### src/rtl/safe_lock_ctrl.sv
// Combination-lock controller: builds an N-digit code from step/enter pulses, opens on match,
// locks out after MAX_TRIES failures. Optional auto-relock from OPEN under SAFE_LOCK_AUTORELOCK_EN.
module safe_lock_ctrl #(
  parameter int                    N_DIGITS    = 3,
  parameter logic [4*N_DIGITS-1:0] CODE        = 12'h753,
  parameter int                    MAX_TRIES   = 3,
  parameter int                    LOCKOUT_CYC = 100_000_000,
  parameter int                    RELOCK_CYC  = 500_000_000
) (
  input  logic       CLK,
  input  logic       BTNR,
  input  logic       step,
  input  logic       enter,
  input  logic       lock,
  output logic [3:0] dig,
  output logic [1:0] idx,
  output logic [1:0] tries,
  output logic [1:0] state,
  output logic       unlocked,
  output logic       alarm
);

  typedef enum logic [1:0] {
    ST_ENTRY   = 2'b00,
    ST_OPEN    = 2'b01,
    ST_LOCKOUT = 2'b10
  } state_t;

  localparam int          LT_W     = (LOCKOUT_CYC > 1) ? $clog2(LOCKOUT_CYC) : 1;
  localparam logic [LT_W-1:0] LT_LOAD = LT_W'(LOCKOUT_CYC - 1);
  localparam logic [15:0] CODE_EXT = 16'(CODE);
  localparam logic [1:0]  LAST_IDX = 2'(N_DIGITS - 1);
  localparam logic [1:0]  MAX_T    = 2'(MAX_TRIES);
  localparam logic [2:0]  MAX_T3   = 3'(MAX_TRIES);

  if (N_DIGITS < 1 || N_DIGITS > 4) begin : g_bad_n_digits
    $error("safe_lock_ctrl: N_DIGITS must be 1..4");
  end
  if (MAX_TRIES < 1 || MAX_TRIES > 3) begin : g_bad_max_tries
    $error("safe_lock_ctrl: MAX_TRIES must be 1..3");
  end
  if (LOCKOUT_CYC < 1 || RELOCK_CYC < 1) begin : g_bad_timers
    $error("safe_lock_ctrl: timer limits must be at least 1");
  end

  state_t            state_reg, state_next;
  logic [3:0]        dig_reg, dig_next;
  logic [1:0]        idx_reg, idx_next;
  logic [1:0]        tries_reg, tries_next;
  logic              mismatch_reg, mismatch_next;
  logic [LT_W-1:0]   lock_timer_reg, lock_timer_next;
  logic              unlocked_reg, unlocked_next;
  logic              alarm_reg, alarm_next;
  logic [3:0]        code_digits [4];
  logic              code_bad;

`ifdef SAFE_LOCK_AUTORELOCK_EN
  localparam int              RT_W    = (RELOCK_CYC > 1) ? $clog2(RELOCK_CYC) : 1;
  localparam logic [RT_W-1:0] RT_LOAD = RT_W'(RELOCK_CYC - 1);
  logic [RT_W-1:0] relock_timer_reg, relock_timer_next;
`endif

  for (genvar gi = 0; gi < 4; gi++) begin : g_code_digits
    assign code_digits[gi] = CODE_EXT[4*gi +: 4];
  end

  // Sticky across the whole attempt so a wrong digit is not revealed before the last enter.
  assign code_bad = mismatch_reg | (dig_reg != code_digits[idx_reg]);

  always_ff @(posedge CLK or posedge BTNR) begin
    if (BTNR) begin
      state_reg        <= ST_ENTRY;
      dig_reg          <= 4'd0;
      idx_reg          <= 2'd0;
      tries_reg        <= 2'd0;
      mismatch_reg     <= 1'b0;
      lock_timer_reg   <= '0;
      unlocked_reg     <= 1'b0;
      alarm_reg        <= 1'b0;
`ifdef SAFE_LOCK_AUTORELOCK_EN
      relock_timer_reg <= '0;
`endif
    end else begin
      state_reg        <= state_next;
      dig_reg          <= dig_next;
      idx_reg          <= idx_next;
      tries_reg        <= tries_next;
      mismatch_reg     <= mismatch_next;
      lock_timer_reg   <= lock_timer_next;
      unlocked_reg     <= unlocked_next;
      alarm_reg        <= alarm_next;
`ifdef SAFE_LOCK_AUTORELOCK_EN
      relock_timer_reg <= relock_timer_next;
`endif
    end
  end

  always_comb begin
    state_next        = state_reg;
    dig_next          = dig_reg;
    idx_next          = idx_reg;
    tries_next        = tries_reg;
    mismatch_next     = mismatch_reg;
    lock_timer_next   = lock_timer_reg;
`ifdef SAFE_LOCK_AUTORELOCK_EN
    relock_timer_next = relock_timer_reg;
`endif
    case (state_reg)
      ST_ENTRY: begin
        // enter has priority; a simultaneous step is dropped.
        if (enter) begin
          dig_next = 4'd0;
          if (idx_reg != LAST_IDX) begin
            idx_next      = idx_reg + 2'd1;
            mismatch_next = code_bad;
          end else begin
            idx_next      = 2'd0;
            mismatch_next = 1'b0;
            if (!code_bad) begin
              state_next = ST_OPEN;
              tries_next = 2'd0;
`ifdef SAFE_LOCK_AUTORELOCK_EN
              relock_timer_next = RT_LOAD;
`endif
            end else if ({1'b0, tries_reg} + 3'd1 < MAX_T3) begin
              tries_next = tries_reg + 2'd1;
            end else begin
              state_next      = ST_LOCKOUT;
              tries_next      = MAX_T;
              lock_timer_next = LT_LOAD;
            end
          end
        end else if (step) begin
          dig_next = (dig_reg == 4'd9) ? 4'd0 : dig_reg + 4'd1;
        end
      end
      ST_OPEN: begin
        if (lock) begin
          state_next = ST_ENTRY;
          dig_next   = 4'd0;
          idx_next   = 2'd0;
`ifdef SAFE_LOCK_AUTORELOCK_EN
          relock_timer_next = '0;
        end else if (relock_timer_reg == '0) begin
          state_next = ST_ENTRY;
          dig_next   = 4'd0;
          idx_next   = 2'd0;
          tries_next = 2'd0;
        end else begin
          relock_timer_next = relock_timer_reg - 1'b1;
`endif
        end
      end
      ST_LOCKOUT: begin
        if (lock_timer_reg == '0) begin
          state_next = ST_ENTRY;
          tries_next = 2'd0;
        end else begin
          lock_timer_next = lock_timer_reg - 1'b1;
        end
      end
      default: begin
        state_next = ST_ENTRY;
      end
    endcase
  end

  always_comb begin
    unlocked_next = (state_next == ST_OPEN);
    alarm_next    = (state_next == ST_LOCKOUT);
  end

  assign dig      = dig_reg;
  assign idx      = idx_reg;
  assign tries    = tries_reg;
  assign state    = state_reg;
  assign unlocked = unlocked_reg;
  assign alarm    = alarm_reg;

endmodule

### config.mk
export PLATFORM = asap7
export DESIGN_NAME = safe_lock_ctrl
export DESIGN_NICKNAME = d
export VERILOG_FILES = /design/src/rtl/safe_lock_ctrl.sv
export SDC_FILE = /design/constraint.sdc
export NUM_CORES = 1
export LEC_CHECK = 0
export BUFFER_PORTS_ARGS = -buffer_cell BUFx2_ASAP7_75t_R
export CORE_AREA = 1.2 1.2 8 10.9
export CORNER = TC
export DETAILED_ROUTE_END_ITERATION = 10
export DIE_AREA = 0 0 9.2 12.1
export PLACE_DENSITY = 0.77
export SETUP_SLACK_MARGIN = 5.0
export SLEW_MARGIN = 30
export SYNTH_ARGS = -nofsm -noshare
export SYNTH_HDL_FRONTEND = slang
export SYNTH_SLANG_ARGS = --single-unit
### constraint.sdc
# times in ps, capacitances in fF
create_clock -name CLK -period 310 [get_ports CLK]
set_input_delay 46.5 -clock CLK [delete_from_list [all_inputs] [get_ports CLK]]
set_output_delay 46.5 -clock CLK [all_outputs]
set_load 3 [all_outputs]
==> results of run 1 <==
-- worst max-delay path, cell delays in order (launching register included) --
cell,delay (ps)
DFFASRHQNx1,79
AND5x2,50
AND5x2,36
AOI21x1,16
AOI21x1,27
BUFx3,32
AO21x1,19
AO32x1,24
-- report_power, final --
part           total [mW]  switching (mW)  internal, mW
logic               0.309           0.182         0.128
clock network      0.0881          0.0545        0.0336
registers           0.181          0.0249         0.156
-- metal layers --
layer / routed length [um] / vias up
M7: 0 / -
M4: 49 / 13
M2: 217 / 1451
M3: 400 / 138
M6: 0 / 0
M5: 12 / 0
M1: - / 1014
-- worst min path at each step --
stage,end,slack (ps),cells past startpoint
4_1_cts,state[0],15,3
3_3_place_gp,lock_timer_reg[24],62,1
2_1_floorplan,lock_timer_reg[21],59,1
5_1_grt,state[0],13,3
3_5_place_dp,lock_timer_reg[21],64,1
6_report,state[0],15,3
-- cell type report --
class	instances	area [um2]
clock buffers	6	0.569
tie cells	38	1.66
multi-input cells	168	17.1
fillers	375	21.9
repair buffers	52	4.32
inverters	35	1.60
flip-flops and latches	38	14.4
clock inverters	2	0.190
well taps	70	2.04
-- logic make-up after synthesis --
| group | count (synthesis) | synth area share, % |
|---|---|---|
| and+or+nand+nor | 88 | 25.0 |
| AOI/OAI and AO/OA | 79 | 24.0 |
| buffers and inverters | 51 | 8.52 |
| DFF | 38 | 41.9 |
| xor gates and xnor gates | 1 | 0.466 |
| other | 1 | 0.127 |
-- cells in the mapped netlist --
cell type | instances | area, um2
DFFASRHQNx1 | 38 | 14.4
AO21x1 | 32 | 2.80
INVx1 | 32 | 1.40
AND3x1 | 27 | 2.36
AOI21x1 | 21 | 2.45
AND2x2 | 13 | 1.14
AND4x1 | 13 | 1.33
BUFx2 | 12 | 0.875
NAND2x1 | 12 | 1.05
OAI21x1 | 10 | 1.17
OA21x2 | 8 | 0.816
OR3x1 | 8 | 0.700
AO32x1 | 3 | 0.350
NOR2x1 | 3 | 0.262
OR4x1 | 3 | 0.306
AND5x2 | 2 | 0.583
AOI22x1 | 2 | 0.292
BUFx4f | 2 | 0.233
INVx2 | 2 | 0.117
OA211x2 | 2 | 0.233
OR2x2 | 2 | 0.175
OR5x1 | 2 | 0.233
AND2x4 | 1 | 0.146
BUFx3 | 1 | 0.0875
BUFx6f | 1 | 0.146
INVx3 | 1 | 0.0729
NAND3x1 | 1 | 0.160
NOR3x1 | 1 | 0.160
OAI22x1 | 1 | 0.146
TIEHIx1 | 1 | 0.0437
XOR2x2 | 1 | 0.160
-- through the flow --
stage / worst slack, ps / hold WS, ps / cell area (um2)
after floorplan: 1.38 / 59.5 / 36.1
after global placement: 8.88 / 61.9 / 40.2
after detailed placement: 2.33 / 64.0 / 40.2
after CTS: 5.88 / 15.3 / 41.1
after global routing: 4.64 / 12.8 / 41.8
final: 10.6 / 15.2 / 41.8
-- repair_timing --
item,4_1_cts,5_1_grt
gates resized for setup,0,4
setup buffers,1,8
gates cloned,0,0
setup endpoints to repair,7,13
==> impl_metrics.tcl, run 1 <==
set metrics [dict create \
    status "finished, final reports clean" \
    die_w_um 9.20 \
    crit_required_ps 351 \
    clk_latency_ps 56 \
    rsz0062_at_grt "no" \
    die_h_um 12.1 \
    num-nets-final 343 \
    grtUsageTotal_pct 7.77 \
    m2_usage_pct 14.9 \
    worst_pin_slew_ps 119 \
    fin_tns_setup_ps 0 \
    cts_hold_buf 0 \
    cts_made_buffers 5 \
    viasPerCell 6.40 \
    layout_min_cycle_time_ps 299 \
    reg2reg_slack_ps 11 \
    seq_area_frac_synth_pct 41.9 \
    grt_pass1_vias 2533 \
    crit_end "lock_timer_reg[11]" \
    yosysWarnings 1 \
    synth_cell_type_count 31 \
    coreArea_um2 63.8 \
    first_pass_iters 2 \
    power_density_nw_per_um2 13800 \
    final_cell_mix "DFFASRHQNx1, TIEHIx1, BUFx3" \
    die_area_um2 111 \
    grt_max_degree 39 \
    arrival_ps 340 \
    grt.m3_usage_pct 18.3 \
    instances_no_fill 409 \
    port_buffers 16 \
    hold_violations 0 \
    busiest_layer "M3" \
    startpoint "lock_timer_reg[7]" \
    routabilityCongestion 0.527 \
    start_kind "flip-flop" \
    min-delay-start "lock" \
    rows 35 \
    critPathMaxFanout 6 \
    clk_pin_slew_ps 42 \
    initial_core_util_pct 53.9 \
    num_io_pins 17 \
    drt-initial-drc-count 64 \
    vdd_ir_drop_max_mv 3.31 \
    fmax_mhz 3340 \
    fin_skew_ps 6.23 \
    syn-instance-count 258 \
    r2r-start "lock_timer_reg[7]" \
    p_leak_nw 33.8 \
    min_period_over_period_pct 96.6 \
    gr-usage-m4_pct 2.09 \
    power_uw 578 \
    routed_wl_um 680 \
    largest_reg_flops 27 \
    critPathCaptureType "flip-flop" \
    slew_headroom_pct 62.8 \
    cts_sinks 38 \
    final-setup-viol-count 0 \
    syn_to_final_growth_pct 21.7 \
    vias 2616 \
    clock_path_buffers 2 \
    syn_area_per_cell_um2 0.133 \
    finalMaxSlewViolations 0 \
    tritoncts "built" \
    reg2reg_depth 7 \
    htreeDepth 2 \
    drc 0 \
    crit_type "reg2reg" \
    ys_ff_latch 38 \
    final_core_util_pct 65.6 \
    syn_area_um2 34.4 \
    post-dp-hpwl_um 505 \
    root_buffer "BUFx2" \
    grt_pass1_wl_mm 1.16 \
    overflow 0 \
    hp-class "in2reg" \
    place_inst 392 \
    drv_cap 0 \
    r2r_end "lock_timer_reg[11]" \
    drive_above_1_share_pct 28.0 \
    antennaDiodeCount 0 \
    avgRoutedWirePerCell_um 1.66 \
    ant_nets 0 \
]
Power figures use the tool's default switching activity.
==> run 2, diff against run 1 <==
GPL_ROUTABILITY_DRIVEN = 0   (was not set)
REMOVE_ABC_BUFFERS = 1   (was not set)
==> impl_metrics.tcl, run 2 (synthesis results as in run 1) <==
set metrics [dict create \
    status "finished, final reports clean" \
    syn_to_final_growth_pct 20.8 \
    grtUsageTotal_pct 7.00 \
    tritoncts "built" \
    overflow 0 \
    fillCellCount 368 \
    die_area_um2 111 \
    final-setup-viol-count 0 \
    multi_input_area_um2 17.1 \
    arrival_ps 331 \
    avgRoutedWirePerCell_um 1.52 \
    finalMaxSlewViolations 0 \
    vias 2592 \
    viasPerCell 6.42 \
    clk_pin_slew_ps 36 \
    min_period_over_period_pct 95.6 \
    pre_cts_slack_ps 14.5 \
    final_cell_mix "DFFASRHQNx1, TIEHIx1, INVx1, AO21x1, BUFx3" \
    die_h_um 12.1 \
    fin_skew_ps 5.78 \
    num_io_pins 17 \
    start_kind "flip-flop" \
    cts_hold_buf 0 \
    hp-class "in2reg" \
    grt_pass1_wl_mm 1.06 \
    ff_latch_area_um2 14.4 \
    root_buffer "BUFx2" \
    rows 35 \
    drc 0 \
    power_uw 573 \
    initial_core_util_pct 53.9 \
    drv_cap 0 \
    post-dp-hpwl_um 468 \
    fmax_mhz 3370 \
    routed_wl_um 615 \
    ant_nets 0 \
    crit_required_ps 345 \
    clk_latency_ps 53 \
    rsz0062_at_grt "no" \
    grt_max_degree 39 \
    worst_pin_slew_ps 119 \
    min-delay-start "lock" \
    drive_above_1_share_pct 26.3 \
    critPathMaxFanout 6 \
    grt_pass1_vias 2395 \
    coreArea_um2 63.8 \
    port_buffers 16 \
    finalWorstSetupSlack_ps 13.5 \
    startpoint "lock_timer_reg[17]" \
    largest_reg_flops 27 \
    cts_made_buffers 5 \
    htreeDepth 2 \
    cpPeakStageDelay_ps 69 \
    antennaDiodeCount 0 \
    clock_path_buffers 2 \
    cp_cell_sequence "AND4x1 -> AND4x1 -> AOI21x1 -> AOI21x1 -> BUFx3 -> AO21x1 -> AO32x1" \
    crit_buf_inv 1 \
    cts_sinks 38 \
    hold_violations 0 \
    vdd_ir_drop_max_mv 4.52 \
    num-nets-final 338 \
    crit_family "compound AO/OA/AOI/OAI gates" \
    r2r-start "lock_timer_reg[17]" \
    first_pass_iters 3 \
    power_density_nw_per_um2 13800 \
    fin_tns_setup_ps 0 \
    drt-initial-drc-count 59 \
    die_w_um 9.20 \
    p_leak_nw 33.0 \
    critPathCaptureType "flip-flop" \
    layout_min_cycle_time_ps 297 \
    slew_headroom_pct 63.0 \
    crit_type "reg2reg" \
    crit_path_top_delay_cell "DFFASRHQNx1" \
]
-- run 2: path summary, 6_finish.rpt --
kind	endpoint	slack (ps)	cells past startpoint
worst max register to register	lock_timer_reg[11]	13	7
worst min-delay path	state[0]	23	3
max in group asynchronous	lock_timer_reg[9]	247	3
min in group asynchronous	dig[3]	25	3
worst max-delay path	lock_timer_reg[11]	13	7
worst min register to register	lock_timer_reg[21]	62	1
-- run 2: what timing repair did --
action                                  4_1_cts  5_1_grt
endpoints found under the setup margin        0        9
hold endpoints to repair                      0        0
setup buffers                                 0        2
resized for setup                             0        2
-- run 2: through the flow --
| step | hold slack [ps] | utilization [%] | cells | area (um2) |
|---|---|---|---|---|
| after floorplan | 59.5 | - | 279 | 34.7 |
| after global placement | 61.2 | 63.4 | 394 | 40.4 |
| after detailed placement | 63.2 | 63.4 | 394 | 40.4 |
| after CTS | 21.9 | 64.8 | 402 | 41.3 |
| after global routing | 20.5 | 65.1 | 404 | 41.6 |
| final | 23.0 | 65.1 | 404 | 41.6 |
-- run 2: worst min-delay path, cell delays in order --
cell    delay (ps)
BUFx2           14
INVx1            9
AO32x1          25
-- run 2: cell type report --
class	count	area share, %
tie	38	4.00
timing repair buffer	47	9.33
clock buffer	8	2.14
tap	70	4.91
sequential	38	34.7
inverter	35	3.86
multi-input combinational	168	41.1
-- run 2: metal layers --
metal / share of wire (%) / GRT usage, % / wire, um / vias up
M4: 6.7 / 1.40 / 41 / 14
M2: 39 / 16.2 / 239 / 1451
M3: 52 / 14.6 / 322 / 123
M7: 0 / 0 / 0 / -
M6: 0 / 0 / 0 / 0
M5: 2.0 / 1.70 / 12 / 0
M1: - / - / - / 1004
-- run 2: power breakdown --
part / switching (mW) / leakage, nW / internal, mW
Combinational: 0.178 / 25.1 / 0.121
Clock: 0.0459 / 1.06 / 0.0487
Sequential: 0.0237 / 6.82 / 0.156
Total: 0.247 / 33.0 / 0.326
